--- config.mk ---
export PLATFORM = asap7
export DESIGN_NAME = rgmii_inband_status
export DESIGN_NICKNAME = d
export VERILOG_FILES = /design/src/rtl/rgmii_inband_status.sv
export SDC_FILE = /design/constraint.sdc
export NUM_CORES = 1
export LEC_CHECK = 0
export BUFFER_PORTS_ARGS = -buffer_cell BUFx2_ASAP7_75t_R
export CORE_UTILIZATION = 53
export CORNER = BC
export CTS_CLUSTER_DIAMETER = 25
export DETAILED_ROUTE_END_ITERATION = 8
export PLACE_DENSITY_LB_ADDON = 0.12
export SKIP_LAST_GASP = 1
export SLEW_MARGIN = 5
export SYNTH_ARGS = -nofsm -noshare
export SYNTH_HDL_FRONTEND = slang
export SYNTH_SLANG_ARGS = --single-unit
export TNS_END_PERCENT = 100
--- constraint.sdc ---
# times in ps, capacitances in fF
create_clock -name clk -period 200 [get_ports clk]
set_input_delay 0 -clock clk [delete_from_list [all_inputs] [get_ports clk]]
set_output_delay 0 -clock clk [all_outputs]
set_load 0.5 [all_outputs]
--- src/rtl/rgmii_inband_status.sv ---
// RGMII in-band status filter: debounces the idle-time RXD nibble into committed link/speed/duplex.
// Latency: commit lands 2 clocks after the final matching sample reaches stage 1; no backpressure (free-running).
module rgmii_inband_status #(
    parameter int MATCH_COUNT    = 8,
    parameter int STALE_TIMEOUT  = 1024,
    parameter int BAD_COUNT_BITS = 8
) (
    input  logic                      clk,
    input  logic                      reset,
    input  logic                      rx_ctl_rise,
    input  logic                      rx_ctl_fall,
    input  logic [3:0]                rxd_rise,
    output logic                      rx_link_up,
    output logic                      rx_speed_10,
    output logic                      rx_speed_100,
    output logic                      rx_speed_1000,
    output logic                      rx_full_duplex,
    output logic                      status_valid,
    output logic                      status_changed,
    output logic                      status_stale,
    output logic [BAD_COUNT_BITS-1:0] bad_code_count
);

    localparam int MW = $clog2(MATCH_COUNT + 1);
    localparam int SW = $clog2(STALE_TIMEOUT + 1);
    localparam logic [MW-1:0] MATCH_MAX = MW'(MATCH_COUNT);
    localparam logic [SW-1:0] STALE_MAX = SW'(STALE_TIMEOUT);

    logic          s1_ctl_rise;
    logic          s1_ctl_fall;
    logic [3:0]    s1_rxd;
    logic [3:0]    candidate;
    logic [3:0]    cand_next;
    logic [3:0]    committed;
    logic [MW-1:0] match_cnt;
    logic [MW-1:0] match_next;
    logic          reached;
    logic [SW-1:0] stale_cnt;
    logic [SW-1:0] stale_next;
    logic          qual;
    logic          reserved;
    logic          do_commit;
    logic          load_speed;

    assign qual     = ~s1_ctl_rise & ~s1_ctl_fall;
    assign reserved = (s1_rxd[2:1] == 2'b11);

    // Non-qualified samples leave candidate and count untouched.
    always_comb begin
        match_next = match_cnt;
        cand_next  = candidate;
        if (qual) begin
            if (reserved) begin
                match_next = '0;
            end else if (s1_rxd == candidate) begin
                if (match_cnt != MATCH_MAX)
                    match_next = match_cnt + MW'(1);
            end else begin
                cand_next  = s1_rxd;
                match_next = MW'(1);
            end
        end
    end

    always_comb begin
        stale_next = stale_cnt;
        if (qual)
            stale_next = '0;
        else if (stale_cnt != STALE_MAX)
            stale_next = stale_cnt + SW'(1);
    end

    assign do_commit  = reached && ((candidate != committed) || !status_valid);
    // A link-down commit keeps the last speed so the outputs stay one-hot once valid.
    assign load_speed = candidate[0] || !status_valid;

    always_ff @(posedge clk or posedge reset) begin
        if (reset) begin
            s1_ctl_rise    <= 1'b0;
            s1_ctl_fall    <= 1'b0;
            s1_rxd         <= '0;
            candidate      <= '0;
            match_cnt      <= '0;
            reached        <= 1'b0;
            committed      <= '0;
            stale_cnt      <= '0;
            status_stale   <= 1'b0;
            bad_code_count <= '0;
            rx_link_up     <= 1'b0;
            rx_full_duplex <= 1'b0;
            rx_speed_10    <= 1'b0;
            rx_speed_100   <= 1'b0;
            rx_speed_1000  <= 1'b0;
            status_valid   <= 1'b0;
            status_changed <= 1'b0;
        end else begin
            s1_ctl_rise  <= rx_ctl_rise;
            s1_ctl_fall  <= rx_ctl_fall;
            s1_rxd       <= rxd_rise;
            candidate    <= cand_next;
            match_cnt    <= match_next;
            reached      <= (match_next == MATCH_MAX) && (match_cnt != MATCH_MAX);
            stale_cnt    <= stale_next;
            status_stale <= (stale_next == STALE_MAX);
            if (qual && reserved && (bad_code_count != {BAD_COUNT_BITS{1'b1}}))
                bad_code_count <= bad_code_count + BAD_COUNT_BITS'(1);
            status_changed <= do_commit;
            if (do_commit) begin
                committed      <= candidate;
                rx_link_up     <= candidate[0];
                rx_full_duplex <= candidate[3];
                status_valid   <= 1'b1;
                if (load_speed) begin
                    rx_speed_10   <= (candidate[2:1] == 2'b00);
                    rx_speed_100  <= (candidate[2:1] == 2'b01);
                    rx_speed_1000 <= (candidate[2:1] == 2'b10);
                end
            end
        end
    end

endmodule

### Word level (Yosys, flattened, before mapping)

Cells that the tools add are included.

| cells by class | value |
|---|---|
| add/sub/neg operators | 3 |
| eq/ne operators | 10 |
| mux-type cells | 6 |
| bitwise operators | 5 |
| reduce and logical (&&, ||, !) cells | 10 |

Operators with widths:

| kind | number |
|---|---|
| two-way mux 11 bit | 2 |
| two-way mux 4 bit | 4 |
| adder 11 x 1 -> 11 bit, second input constant | 1 |
| == test 11 bit, second input constant | 1 |
| != test 11 bit, second input constant | 1 |
| adder 8 x 1 -> 8 bit, second input constant | 1 |
| != test 8 bit, second input constant | 1 |
| adder 4 x 1 -> 4 bit, second input constant | 1 |
| == test 2 bit, second input constant | 2 |
| == test 4 bit | 1 |
| == test 4 bit, second input constant | 1 |
| logical AND 1 bit | 4 |
| != test 4 bit | 1 |
| != test 4 bit, second input constant | 1 |
| NOT 1 bit | 4 |
| AND reduction 3 bit | 1 |
| == test 2 x 1 -> 1 bit, second input constant | 1 |
| logical NOT 2 bit | 1 |
| logical OR 1 bit | 2 |
| AND reduction 2 bit | 1 |
| bitwise AND 1 bit | 1 |
| logical NOT 1 bit | 1 |

| word-level totals | value |
|---|---|
| flip-flop bits (word level) | 46 |
| logic and storage cells | 51 |

### Longest topological paths before layout

Gate-level depths: netlist of run 1.

| depth | value |
|---|---|
| word-level depth | 7 |
| gate-level depth with buffers | 7 |
| mapped depth without buffers | 5 |

### Worst setup path after synthesis of run 1

No wires, ideal clock.

| timing | value |
|---|---|
| path type | reg-to-reg |
| start point | register stale_cnt[0] |
| end point | register status_stale |
| library setup time | 15.0 ps |
| arrival time | 204.8 ps |
| path slack | -19.8 ps |
| stages on the path, launching flop included | 6 |
| period minus slack after synthesis | 219.8 ps |
| cells stage by stage | DFFASRHQNx1 OR5x2 OR4x2 OR2x2 XNOR2x2 AND5x2 |

| on the way | value |
|---|---|
| cells in the longest elaborated chain, start to end | 4 |

RTL lines:

| element | line | text |
|---|---|---|
| start, declared | 38 | `logic [SW-1:0] stale_cnt;` |
| start signal, assigned | 103 | `stale_cnt <= stale_next;` |
| adder 11 x 1 -> 11 bit or != test 11 bit (tied branches) | 70, 69 |  |
| two-way mux 11 bit (*) | 69 | `else if (stale_cnt != STALE_MAX)` |
| two-way mux 11 bit (*) | 67 | `if (qual)` |
| == test 11 bit (*) | 104 | `status_stale <= (stale_next == STALE_MAX);` |
| end signal, assigned | 104 |  |
| end, declared | 20 | `output logic status_stale,` |

Every way passes the cells marked *; elsewhere a longest branch is shown, timed or not.
A chain may end at the register's enable or synchronous reset.

### Final worst setup path of run 1

Same ends and word-level chain as after synthesis.

==> results of run 1 <==
## flip-flops by register name (all words and copies together) (netlist names), 3 cells and up
signal and cells:
candidate 4, match_cnt 4, s1_rxd 4, committed 3, stale_cnt 11, bad_code_count 8
## per-layer routing
layer	GRT usage	wire length [um]
M5	0.0253	13
M2	0.141	179
M4	0.0287	44
M6	0	0
M7	0	0
M3	0.139	238
## stage by stage
stage | setup slack, ps | hold WS (ps) | instances | instance area, sq um
floorplan | -19.8 | -9.97 | 235 | 32.6
global placement | -0.984 | 1.07 | 325 | 37.1
detailed placement | -2.10 | 1.12 | 325 | 37.1
CTS | -5.65 | 1.00 | 360 | 39.8
global route | -9.72 | 0.0909 | 360 | 39.9
finish | -5.25 | 1.89 | 360 | 39.9
## worst max-delay path, stage by stage, from the launching register on
cell	delay [ps]
DFFASRHQNx1	46
OR5x2	42
OR4x2	36
OR3x1	25
XNOR2x1	12
AND5x2	30
## final cells by class
class,instances,area [sq um]
clock buffers,6,0.598
repair buffers,68,5.23
inverters,30,1.31
clock inverters,2,0.160
flip-flops and latches,44,16.7
well taps,54,1.57
fillers,288,15.2
tie cells,44,1.92
multi-input cells,112,12.4
## synth_stat cells
master       count
DFFASRHQNx1     44
INVx1           30
NAND2x1         16
XNOR2x2         11
AND3x1           9
OA21x2           9
AO21x1           8
AND2x2           7
NOR2x1           6
OR3x1            6
AND4x1           5
OAI21x1          5
XOR2x2           5
BUFx2            4
OR5x1            4
OR4x1            3
AO22x1           2
AOI21x1          2
OR2x4            2
AND4x2           1
AND5x1           1
AND5x2           1
AO221x1          1
AO32x1           1
BUFx3            1
NOR3x1           1
OA211x2          1
OR2x2            1
OR3x4            1
OR4x2            1
OR5x2            1
TIEHIx1          1
XNOR2x1          1
## cell usage in the layout (no fill, tap or decap), drive strengths merged
| cell | synthesis | final |
|---|---|---|
| BUF | 5 | 74 |
| DFFASRHQN | 44 | 44 |
| TIEHI | 1 | 44 |
| INV | 30 | 32 |
| NAND2 | 16 | 16 |
| XNOR2 | 12 | 12 |
| OA21 | 9 | 9 |
| AND3 | 9 | 9 |
| AO21 | 8 | 8 |
| AND2 | 7 | 7 |
| OR3 | 7 | 7 |
| NOR2 | 6 | 6 |
| AND4 | 6 | 6 |
| OAI21 | 5 | 5 |
| XOR2 | 5 | 5 |
| OR5 | 5 | 5 |
| OR4 | 4 | 4 |
| OR2 | 3 | 3 |
| AOI21 | 2 | 2 |
| AO22 | 2 | 2 |
| AND5 | 2 | 2 |
| NOR3 | 1 | 1 |
| AO32 | 1 | 1 |
| AO221 | 1 | 1 |
| OA211 | 1 | 1 |
## kinds of logic after synthesis
group,count (synthesis)
AND/OR/NAND/NOR,66
XOR/XNOR,17
AO/OA/AOI/OAI,29
buffers and inverters,35
flip-flops,44
other,1
## worst max-delay path by stage
stage	start	end	slack (ps)
after global routing	stale_cnt[0]$_DFF_PP0_	status_stale$_DFF_PP0_	-10
final	stale_cnt[0]$_DFF_PP0_	status_stale$_DFF_PP0_	-5
after detailed placement	stale_cnt[4]$_DFF_PP0_	status_stale$_DFF_PP0_	-2
after global placement	stale_cnt[3]$_DFF_PP0_	status_stale$_DFF_PP0_	-1
after CTS	stale_cnt[0]$_DFF_PP0_	status_stale$_DFF_PP0_	-6
after floorplan	stale_cnt[0]$_DFF_PP0_	status_stale$_DFF_PP0_	-20
## repair_timing
item                                    4_1_cts  5_1_grt
pin swaps                                     4        5
endpoints found under the hold margin        50        0
hold buffers                                 26        0
endpoints found under the setup margin        2        3
setup buffers                                 1        0
resized for setup                             0        1
## power groups by stage
stage / sequential (mW) / clock [mW] / combinational (mW)
floorplan: 0.319 / 0 / 0.127
global placement: 0.304 / 0 / 0.208
detailed placement: 0.305 / 0 / 0.209
CTS: 0.298 / 0.189 / 0.221
global route: 0.301 / 0.197 / 0.231
finish: 0.298 / 0.187 / 0.222
==> results.sh, run 1 <==
export IMPL_hold_path_startpoint="rxd_rise[2]"
export IMPL_worstPathArrival_ps=233
export IMPL_worstPathMaxFanout=4
export IMPL_grt_setup_unrepaired="true"
export IMPL_fin_nets=313
export IMPL_hp_class="in2reg"
export IMPL_power_density_mw_per_mm2=17700
export IMPL_synth_top_area_frac=0.542
export IMPL_synth_avg_cell_area_sq_um=0.160
export IMPL_syn2layout_area_growth_pct=29.7
export IMPL_synth_area_top_cells="DFFASRHQNx1 (54%), XNOR2x2 (5.7%), NAND2x1 (4.6%)"
export IMPL_mappedNetlistArea_sq_um=30.7
export IMPL_rrSetupSlack_ps=-5
export IMPL_hold_viol=0
export IMPL_fin_crit_sh=1.03
export IMPL_wl_per_cell_um=1.32
export IMPL_synthAdderAreaFrac=0
export IMPL_drv_slew=0
export IMPL_period_needed_ps=205
export IMPL_synth_cells=192
export IMPL_clockBufferDepth=2
export IMPL_synth_comb_area_leader="simple AND/OR/NAND/NOR gates"
export IMPL_worst_pin_slew_ps=100
export IMPL_grt_overflow=0
export IMPL_yosysWarnings=1
export IMPL_crit_path_start_kind="flip-flop"
export IMPL_cts_root_buffer="BUFx2"
export IMPL_synth_seq_cells=44
export IMPL_drt_iter0_markers=69
export IMPL_fin_setup_tns_ps=-5.25
export IMPL_gp_congestion=0.516
export IMPL_power_internal_mw=0.471
export IMPL_maxSlewHeadroom=0.686
export IMPL_synth_compound_area_share=0.100
export IMPL_clock_sinks=44
export IMPL_crit_type="reg2reg"
export IMPL_post_route_worst_setup_slack_ps=-5.25
export IMPL_grt_pass1_wl_um=783
export IMPL_track_usage=0.0681
export IMPL_comb_power_share=0.314
export IMPL_cts_tree="done"
export IMPL_power_net_switching_mw=0.236
export IMPL_die_h_um=9.62
export IMPL_rr_startpoint="stale_cnt[0]$_DFF_PP0_"
export IMPL_vdd_drop_max_mv=4.99
export IMPL_failed_checks="setup timing"
export IMPL_fin_skew_ps=4.51
export IMPL_synth_seq_area_share=0.542
export IMPL_firstDrtPassIters=3
export IMPL_reg2reg_to="status_stale$_DFF_PP0_"
export IMPL_setup_violations=1
export IMPL_start_util=0.558
export IMPL_cts_reportedPaths_clkPinSlew_ps=31
export IMPL_min_delay_path_depth=5
export IMPL_die_x_um=9.62
export IMPL_core_area_sq_um=55.1
export IMPL_num_rows=27
export IMPL_clock_latency_ps=41
export IMPL_fmax_mhz=4870
export IMPL_cap_violations=0
export IMPL_finalCoreUtilization=0.724
export IMPL_seqPwrFrac=0.421
export IMPL_grt_max_degree=45
export IMPL_worstSetupEndpointType="flip-flop"
export IMPL_p_sw_frac=0.333
export IMPL_pwr_share_clk=0.265
export IMPL_num_antenna_cells=0
export IMPL_reg2reg_depth=5
export IMPL_ys_types=33
export IMPL_route_vias_total=2051
export IMPL_dp_hpwl_um=337
export IMPL_finalWirelength_um=476
export IMPL_synthSimpleGateAreaFrac=0.212
export IMPL_drcViolationCount=0
export IMPL_cp_data_required_time_ps=228
export IMPL_yosysTopAreaCell="DFFASRHQNx1"
export IMPL_hold_end="s1_rxd[2]$_DFF_PP0_"
export IMPL_synthXorXnorAreaFrac=0.0891
export IMPL_drive_gt1_frac=0.386
export IMPL_io_pin_count=24
export IMPL_htree_num_levels=2
export IMPL_p_leak_nw=20.0
export IMPL_dieArea_sq_um=92.5
export IMPL_antenna_left=0
export IMPL_status="finished with violations"
export IMPL_detail_route_vias_per_cell=5.70
export IMPL_first_global_vias=1858
export IMPL_io_buffers=23
export IMPL_finalPower_mw=0.706
export IMPL_numCtsBuffers=5
(Power assumes the default switching activity.)
==> run 2, diff against run 1 <==
CORE_ASPECT_RATIO = 1.25   (was default)
==> run 2 against run 1 <==
Net effect: the run still ends with setup timing unresolved; critical path depth stayed put; maximum frequency is 1.7% higher; via count is 1.6% lower; sequential share of layout area is 0.53 points lower; first-iteration DRC count is 42% lower; critical endpoint unchanged; largest power group unchanged; highest routed layer unchanged.
==> results.sh, run 2 (synthesis results as in run 1) <==
export IMPL_core_area_sq_um=56.5
export IMPL_failed_checks="setup timing"
export IMPL_cts_tree="done"
export IMPL_detail_route_vias_per_cell=5.47
export IMPL_grt_overflow=0
export IMPL_syn2layout_area_growth_pct=31.3
export IMPL_worstPathArrival_ps=229
export IMPL_power_density_mw_per_mm2=18500
export IMPL_fin_crit_sh=1.01
export IMPL_numCtsBuffers=5
export IMPL_p_leak_nw=20.4
export IMPL_io_pin_count=24
export IMPL_crit_slowest_cell="DFFASRHQNx1"
export IMPL_grt_setup_unrepaired="true"
export IMPL_finalPower_mw=0.747
export IMPL_layout_commonest_cell="BUFx2"
export IMPL_wl_per_cell_um=1.38
export IMPL_grt_max_degree=45
export IMPL_drt_iter0_markers=40
export IMPL_fin_nets=314
export IMPL_dr_wl_m3_um=278
export IMPL_worstPathMaxFanout=4
export IMPL_setup_violations=1
export IMPL_post_route_worst_setup_slack_ps=-1.91
export IMPL_firstDrtPassIters=4
export IMPL_crit_path_start_kind="flip-flop"
export IMPL_hp_class="in2reg"
export IMPL_final_cell_mix="BUFx2 (54), DFFASRHQNx1 (44), TIEHIx1 (44)"
export IMPL_dieArea_sq_um=92.7
export IMPL_worst_pin_slew_ps=95.0
export IMPL_num_antenna_cells=0
export IMPL_cts_root_buffer="BUFx2"
export IMPL_track_usage=0.0733
export IMPL_holdWs_ps=4.13
export IMPL_grt_pass1_wl_um=870
export IMPL_largest_reg_flops=11
export IMPL_drcViolationCount=0
export IMPL_cts_reportedPaths_clkPinSlew_ps=28
export IMPL_fmax_mhz=4950
export IMPL_htree_num_levels=2
export IMPL_first_global_vias=2111
export IMPL_antenna_left=0
export IMPL_routed_top_layer="M5"
export IMPL_num_rows=31
export IMPL_route_vias_total=2018
export IMPL_clock_sinks=44
export IMPL_cts_resized=0
export IMPL_clockBufferDepth=2
export IMPL_drive_gt1_frac=0.384
export IMPL_gp_congestion=0.544
export IMPL_regMostFlops="stale_cnt"
export IMPL_fin_skew_ps=3.86
export IMPL_vdd_drop_max_mv=4.82
export IMPL_dp_hpwl_um=364
export IMPL_cap_violations=0
export IMPL_worstSetupEndpointType="flip-flop"
export IMPL_crit_chain="OR5x2 -> OR4x2 -> OR3x1 -> XNOR2x1 -> AND5x2"
export IMPL_crit_type="reg2reg"
export IMPL_start_util=0.544
export IMPL_io_buffers=23
export IMPL_rrSetupSlack_ps=-2
export IMPL_clock_latency_ps=40
export IMPL_status="finished with violations"
export IMPL_die_h_um=10.5
export IMPL_hold_viol=0
export IMPL_drv_slew=0
export IMPL_fin_setup_tns_ps=-1.91
export IMPL_slowest_delay_ps=46
export IMPL_finalWirelength_um=509
export IMPL_wl_m4_um=40
export IMPL_die_x_um=8.81
export IMPL_maxSlewHeadroom=0.703
export IMPL_cp_data_required_time_ps=227
export IMPL_top_regs="stale_cnt x11, bad_code_count x8"
export IMPL_drt_m2_wl_um=173
export IMPL_period_needed_ps=202
## run 2: changes by cell type in the layout (fill, tap and decap cells not counted)
| cell | previous run | this run |
|---|---|---|
| INVx4 | 1 | 0 |
| BUFx8 | 0 | 1 |
| NAND2x1 | 15 | 16 |
| NAND2x2 | 1 | 0 |
| BUFx3 | 19 | 20 |
| BUFx12 | 1 | 2 |
| INVx3 | 1 | 0 |
## run 2: critical path, delay by kind of cell, from the launching register on
family,cells,cell delay [ps]
flip-flops,1,46
AND/OR/NAND/NOR,4,130
XOR/XNOR,1,12
## run 2: area by class of cell
class                   instances  area, sq um
multi-input cells             112         12.3
inverters                      30         1.31
fillers                       311         16.1
tie cells                      44         1.92
flip-flops and latches         44         16.7
well taps                      62         1.81
clock buffers                   8         1.01
repair buffers                 69         5.32
## run 2: worst paths after layout
path / startpoint / endpoint / depth (start not counted)
min in group asynchronous: reset / s1_rxd[2]$_DFF_PP0_ / 5
hold reg to reg: status_valid$_DFFE_PP0P_ / status_valid$_DFFE_PP0P_ / 1
hold / removal: rxd_rise[3] / s1_rxd[3]$_DFF_PP0_ / 5
setup reg to reg: stale_cnt[4]$_DFF_PP0_ / status_stale$_DFF_PP0_ / 5
setup / recovery: stale_cnt[4]$_DFF_PP0_ / status_stale$_DFF_PP0_ / 5
max in group asynchronous: reset / committed[1]$_DFFE_PP0P_ / 5
## run 2: timing repair
action,CTS,global route
setup endpoints to repair,1,1
gates cloned,0,0
pin swaps,4,1
hold buffers,26,0
endpoints found under the hold margin,50,0
setup buffers,1,0
## run 2: report_power, final
part	switching [mW]	internal, mW	leakage (nW)
logic	0.0958	0.126	14.8
registers	0.0280	0.270	4.70
clock network	0.103	0.124	0.826
total	0.226	0.520	20.4
## run 2: metrics by stage
step | cell area (sq um) | worst slack, ps | utilization | cells
final | 40.4 | -1.91 | 0.715 | 369
after global placement | 37.4 | -0.606 | 0.662 | 334
after CTS | 40.4 | -3.13 | 0.715 | 369
after detailed placement | 37.4 | -2.00 | 0.662 | 334
after global routing | 40.4 | -4.30 | 0.715 | 369
after floorplan | 32.6 | -19.8 | - | 235
## run 2: per-layer routing
layer	global-route usage	vias to the layer above
M1	-	815
M2	0.137	1105
M3	0.168	82
M4	0.0264	16
M5	0.0235	0
M6	0	0
M7	0	-
==> run 3, diff against run 2 <==
ABC_AREA = 1   (was default)
CORE_UTILIZATION = 54   (was 53)
==> run 3 against run 2 <==
Net effect: the run now ends clean; power fell by 0.47%; largest cell class unchanged; synthesized cell count rose by 28%; register-to-register slack improved by 12 ps; die area rose by 11%; sequential cell count did not move; worst setup slack improved by 12 ps; clock-buffer cell count fell by 2; critical endpoint unchanged; critical path depth rose by 3; cell count rose by 13%; routed wire length rose by 2.8%; critical path type unchanged; final area rose by 9.4%; utilization fell by 3.0 points.
==> results.sh, run 3 <==
export IMPL_hp_class="in2reg"
export IMPL_final_cell_mix="BUFx2 (54), DFFASRHQNx1 (44), TIEHIx1 (44)"
export IMPL_gp_congestion=0.556
export IMPL_async_reset_ff_frac=1.00
export IMPL_cts_root_buffer="BUFx2"
export IMPL_core_area_sq_um=64.5
export IMPL_synth_avg_cell_area_sq_um=0.145
export IMPL_crit_slowest_cell="DFFASRHQNx1"
export IMPL_crit_path_start_kind="flip-flop"
export IMPL_start_util=0.555
export IMPL_clock_latency_ps=41
export IMPL_first_global_vias=2097
export IMPL_power_density_mw_per_mm2=16800
export IMPL_grt_max_degree=45
export IMPL_grt_util_m4=0.0241
export IMPL_drt_m2_wl_um=191
export IMPL_slowest_delay_ps=65
export IMPL_fin_crit_sh=0.949
export IMPL_mappedNetlistArea_sq_um=35.8
export IMPL_num_rows=33
export IMPL_clockBufferDepth=2
export IMPL_pre_cts_slack_ps=16.5
export IMPL_finalWirelength_um=523
export IMPL_worst_path_buf_inv=0
export IMPL_synth_seq_cells=44
export IMPL_maxSlewHeadroom=0.688
export IMPL_detail_route_vias_per_cell=5.24
export IMPL_num_antenna_cells=0
export IMPL_p_leak_nw=21.8
export IMPL_finalCoreUtilization=0.685
export IMPL_die_h_um=11.1
export IMPL_syn2layout_area_growth_pct=23.5
export IMPL_worst_path_most_repeated_cell="NOR2x1"
export IMPL_holdWs_ps=3.19
export IMPL_cts_hold_buf=26
export IMPL_post_route_worst_setup_slack_ps=10.2
export IMPL_layout_commonest_cell="BUFx2"
export IMPL_fmax_mhz=5270
export IMPL_yosys_top_cells_count="DFFASRHQNx1 (44), INVx1 (42), NAND2x1 (35), NOR2x1 (25), OAI21x1 (16)"
export IMPL_cts_reportedPaths_clkPinSlew_ps=29
export IMPL_vdd_drop_max_mv=3.97
export IMPL_dp_hpwl_um=392
export IMPL_regMostFlops="stale_cnt"
export IMPL_grt_overflow=0
export IMPL_yosysTopAreaCell="DFFASRHQNx1"
export IMPL_use_m2=0.138
export IMPL_drcViolationCount=0
export IMPL_top_regs="stale_cnt x11, bad_code_count x8"
export IMPL_fin_setup_tns_ps=0
export IMPL_dieArea_sq_um=103
export IMPL_synth_area_top_cells="DFFASRHQNx1 (47%), NAND2x1 (8.6%), NOR2x1 (6.1%)"
export IMPL_cp_data_required_time_ps=227
export IMPL_dr_wl_m3_um=279
export IMPL_worstSetupEndpointType="flip-flop"
export IMPL_synth_seq_area_share=0.466
export IMPL_yosysWarnings=1
export IMPL_crit_chain="NOR2x2 -> NAND2x2 -> NOR2x2 -> AOI21x1 -> NOR2x1 -> NOR2x1 -> NAND3x1 -> NOR2x1"
export IMPL_cts_setup_buffers=0
export IMPL_track_usage=0.0680
export IMPL_firstDrtPassIters=4
export IMPL_wl_m4_um=33
export IMPL_antenna_left=0
export IMPL_fin_skew_ps=4.48
export IMPL_period_needed_ps=190
export IMPL_cap_violations=0
export IMPL_synth_most_common_cell="DFFASRHQNx1"
export IMPL_drt_iter0_markers=22
export IMPL_wl_per_cell_um=1.25
export IMPL_critPathTopFamily="simple AND/OR/NAND/NOR gates"
export IMPL_grt_pass1_wl_um=908
export IMPL_worstPathMaxFanout=5
export IMPL_numCtsBuffers=5
export IMPL_drive_gt1_frac=0.319
export IMPL_ys_types=29
export IMPL_synth_top_area_frac=0.466
export IMPL_die_x_um=9.28
export IMPL_largest_reg_flops=11
export IMPL_m3_usage=0.146
export IMPL_hold_viol=0
export IMPL_io_pin_count=24
export IMPL_route_vias_total=2184
export IMPL_cts_resized=0
export IMPL_setup_violations=0
export IMPL_grt_setup_unrepaired="false"
export IMPL_io_buffers=23
export IMPL_synth_cells=246
export IMPL_worst_pin_slew_ps=99.9
export IMPL_drv_slew=0
export IMPL_synth_main_ff_cell="DFFASRHQNx1"
export IMPL_busiest_layer="M3"
export IMPL_status="finished, final reports clean"
export IMPL_fin_nets=358
export IMPL_clock_sinks=44
export IMPL_crit_type="reg2reg"
export IMPL_cts_tree="done"
export IMPL_htree_num_levels=2
export IMPL_worstPathArrival_ps=217
==> run 3: worst paths after layout <==
path | cells after the start | endpoint | slack (ps) | startpoint
worst min register to register | 1 | rx_speed_100$_DFFE_PP0P_ | 39 | rx_speed_100$_DFFE_PP0P_
worst min-delay path | 5 | s1_ctl_fall$_DFF_PP0_ | 3 | rx_ctl_fall
worst max register to register | 8 | status_stale$_DFF_PP0_ | 10 | stale_cnt[0]$_DFF_PP0_
min in group asynchronous | 5 | rx_full_duplex$_DFFE_PP0P_ | 9 | reset
worst max-delay path | 8 | status_stale$_DFF_PP0_ | 10 | stale_cnt[0]$_DFF_PP0_
max in group asynchronous | 5 | rx_speed_100$_DFFE_PP0P_ | 162 | reset
==> run 3: power breakdown <==
part | total (mW) | switching (mW) | internal [mW]
clock network | 0.185 | 0.111 | 0.0743
logic | 0.247 | 0.119 | 0.128
registers | 0.312 | 0.0474 | 0.264
==> run 3: metrics by stage <==
step	instance area, sq um	power [mW]	cells
after detailed placement	41.5	0.554	383
after global placement	41.5	0.554	383
final	44.2	0.743	417
after floorplan	37.7	0.516	289
after global routing	44.2	0.772	417
after CTS	44.2	0.747	417
==> run 3: cell type report <==
class / instances / area, sq um
clock buffers: 6 / 0.598
clock inverters: 2 / 0.160
fillers: 353 / 20.3
inverters: 46 / 2.17
multi-input cells: 150 / 16.3
flip-flops and latches: 44 / 16.7
well taps: 66 / 1.92
tie cells: 44 / 1.92
repair buffers: 59 / 4.45
==> run 3: cell families (layout without fill, tap and decap cells) <==
logic type / Yosys count / after routing / synth area share
other: 1 / 44 / 0.00122
XOR/XNOR: 13 / 13 / 0.0583
AO/OA/AOI/OAI: 40 / 40 / 0.122
flip-flops: 44 / 44 / 0.466
buffers and inverters: 51 / 113 / 0.0778
AND/OR/NAND/NOR: 97 / 97 / 0.275
==> run 3: worst register-to-register path: stages (launching register included) <==
cell and delay (ps):
DFFASRHQNx1 65, NOR2x2 24, NAND2x2 19, NOR2x2 16
AOI21x1 12, NOR2x1 13, NOR2x1 11, NAND3x1 9
NOR2x1 8
==> run 3: metal layers <==
metal | up-vias | part of all wire
M7 | - | 0
M6 | 0 | 0
M5 | 0 | 0.034
M4 | 17 | 0.063
M3 | 67 | 0.53
M2 | 1191 | 0.37
M1 | 909 | -
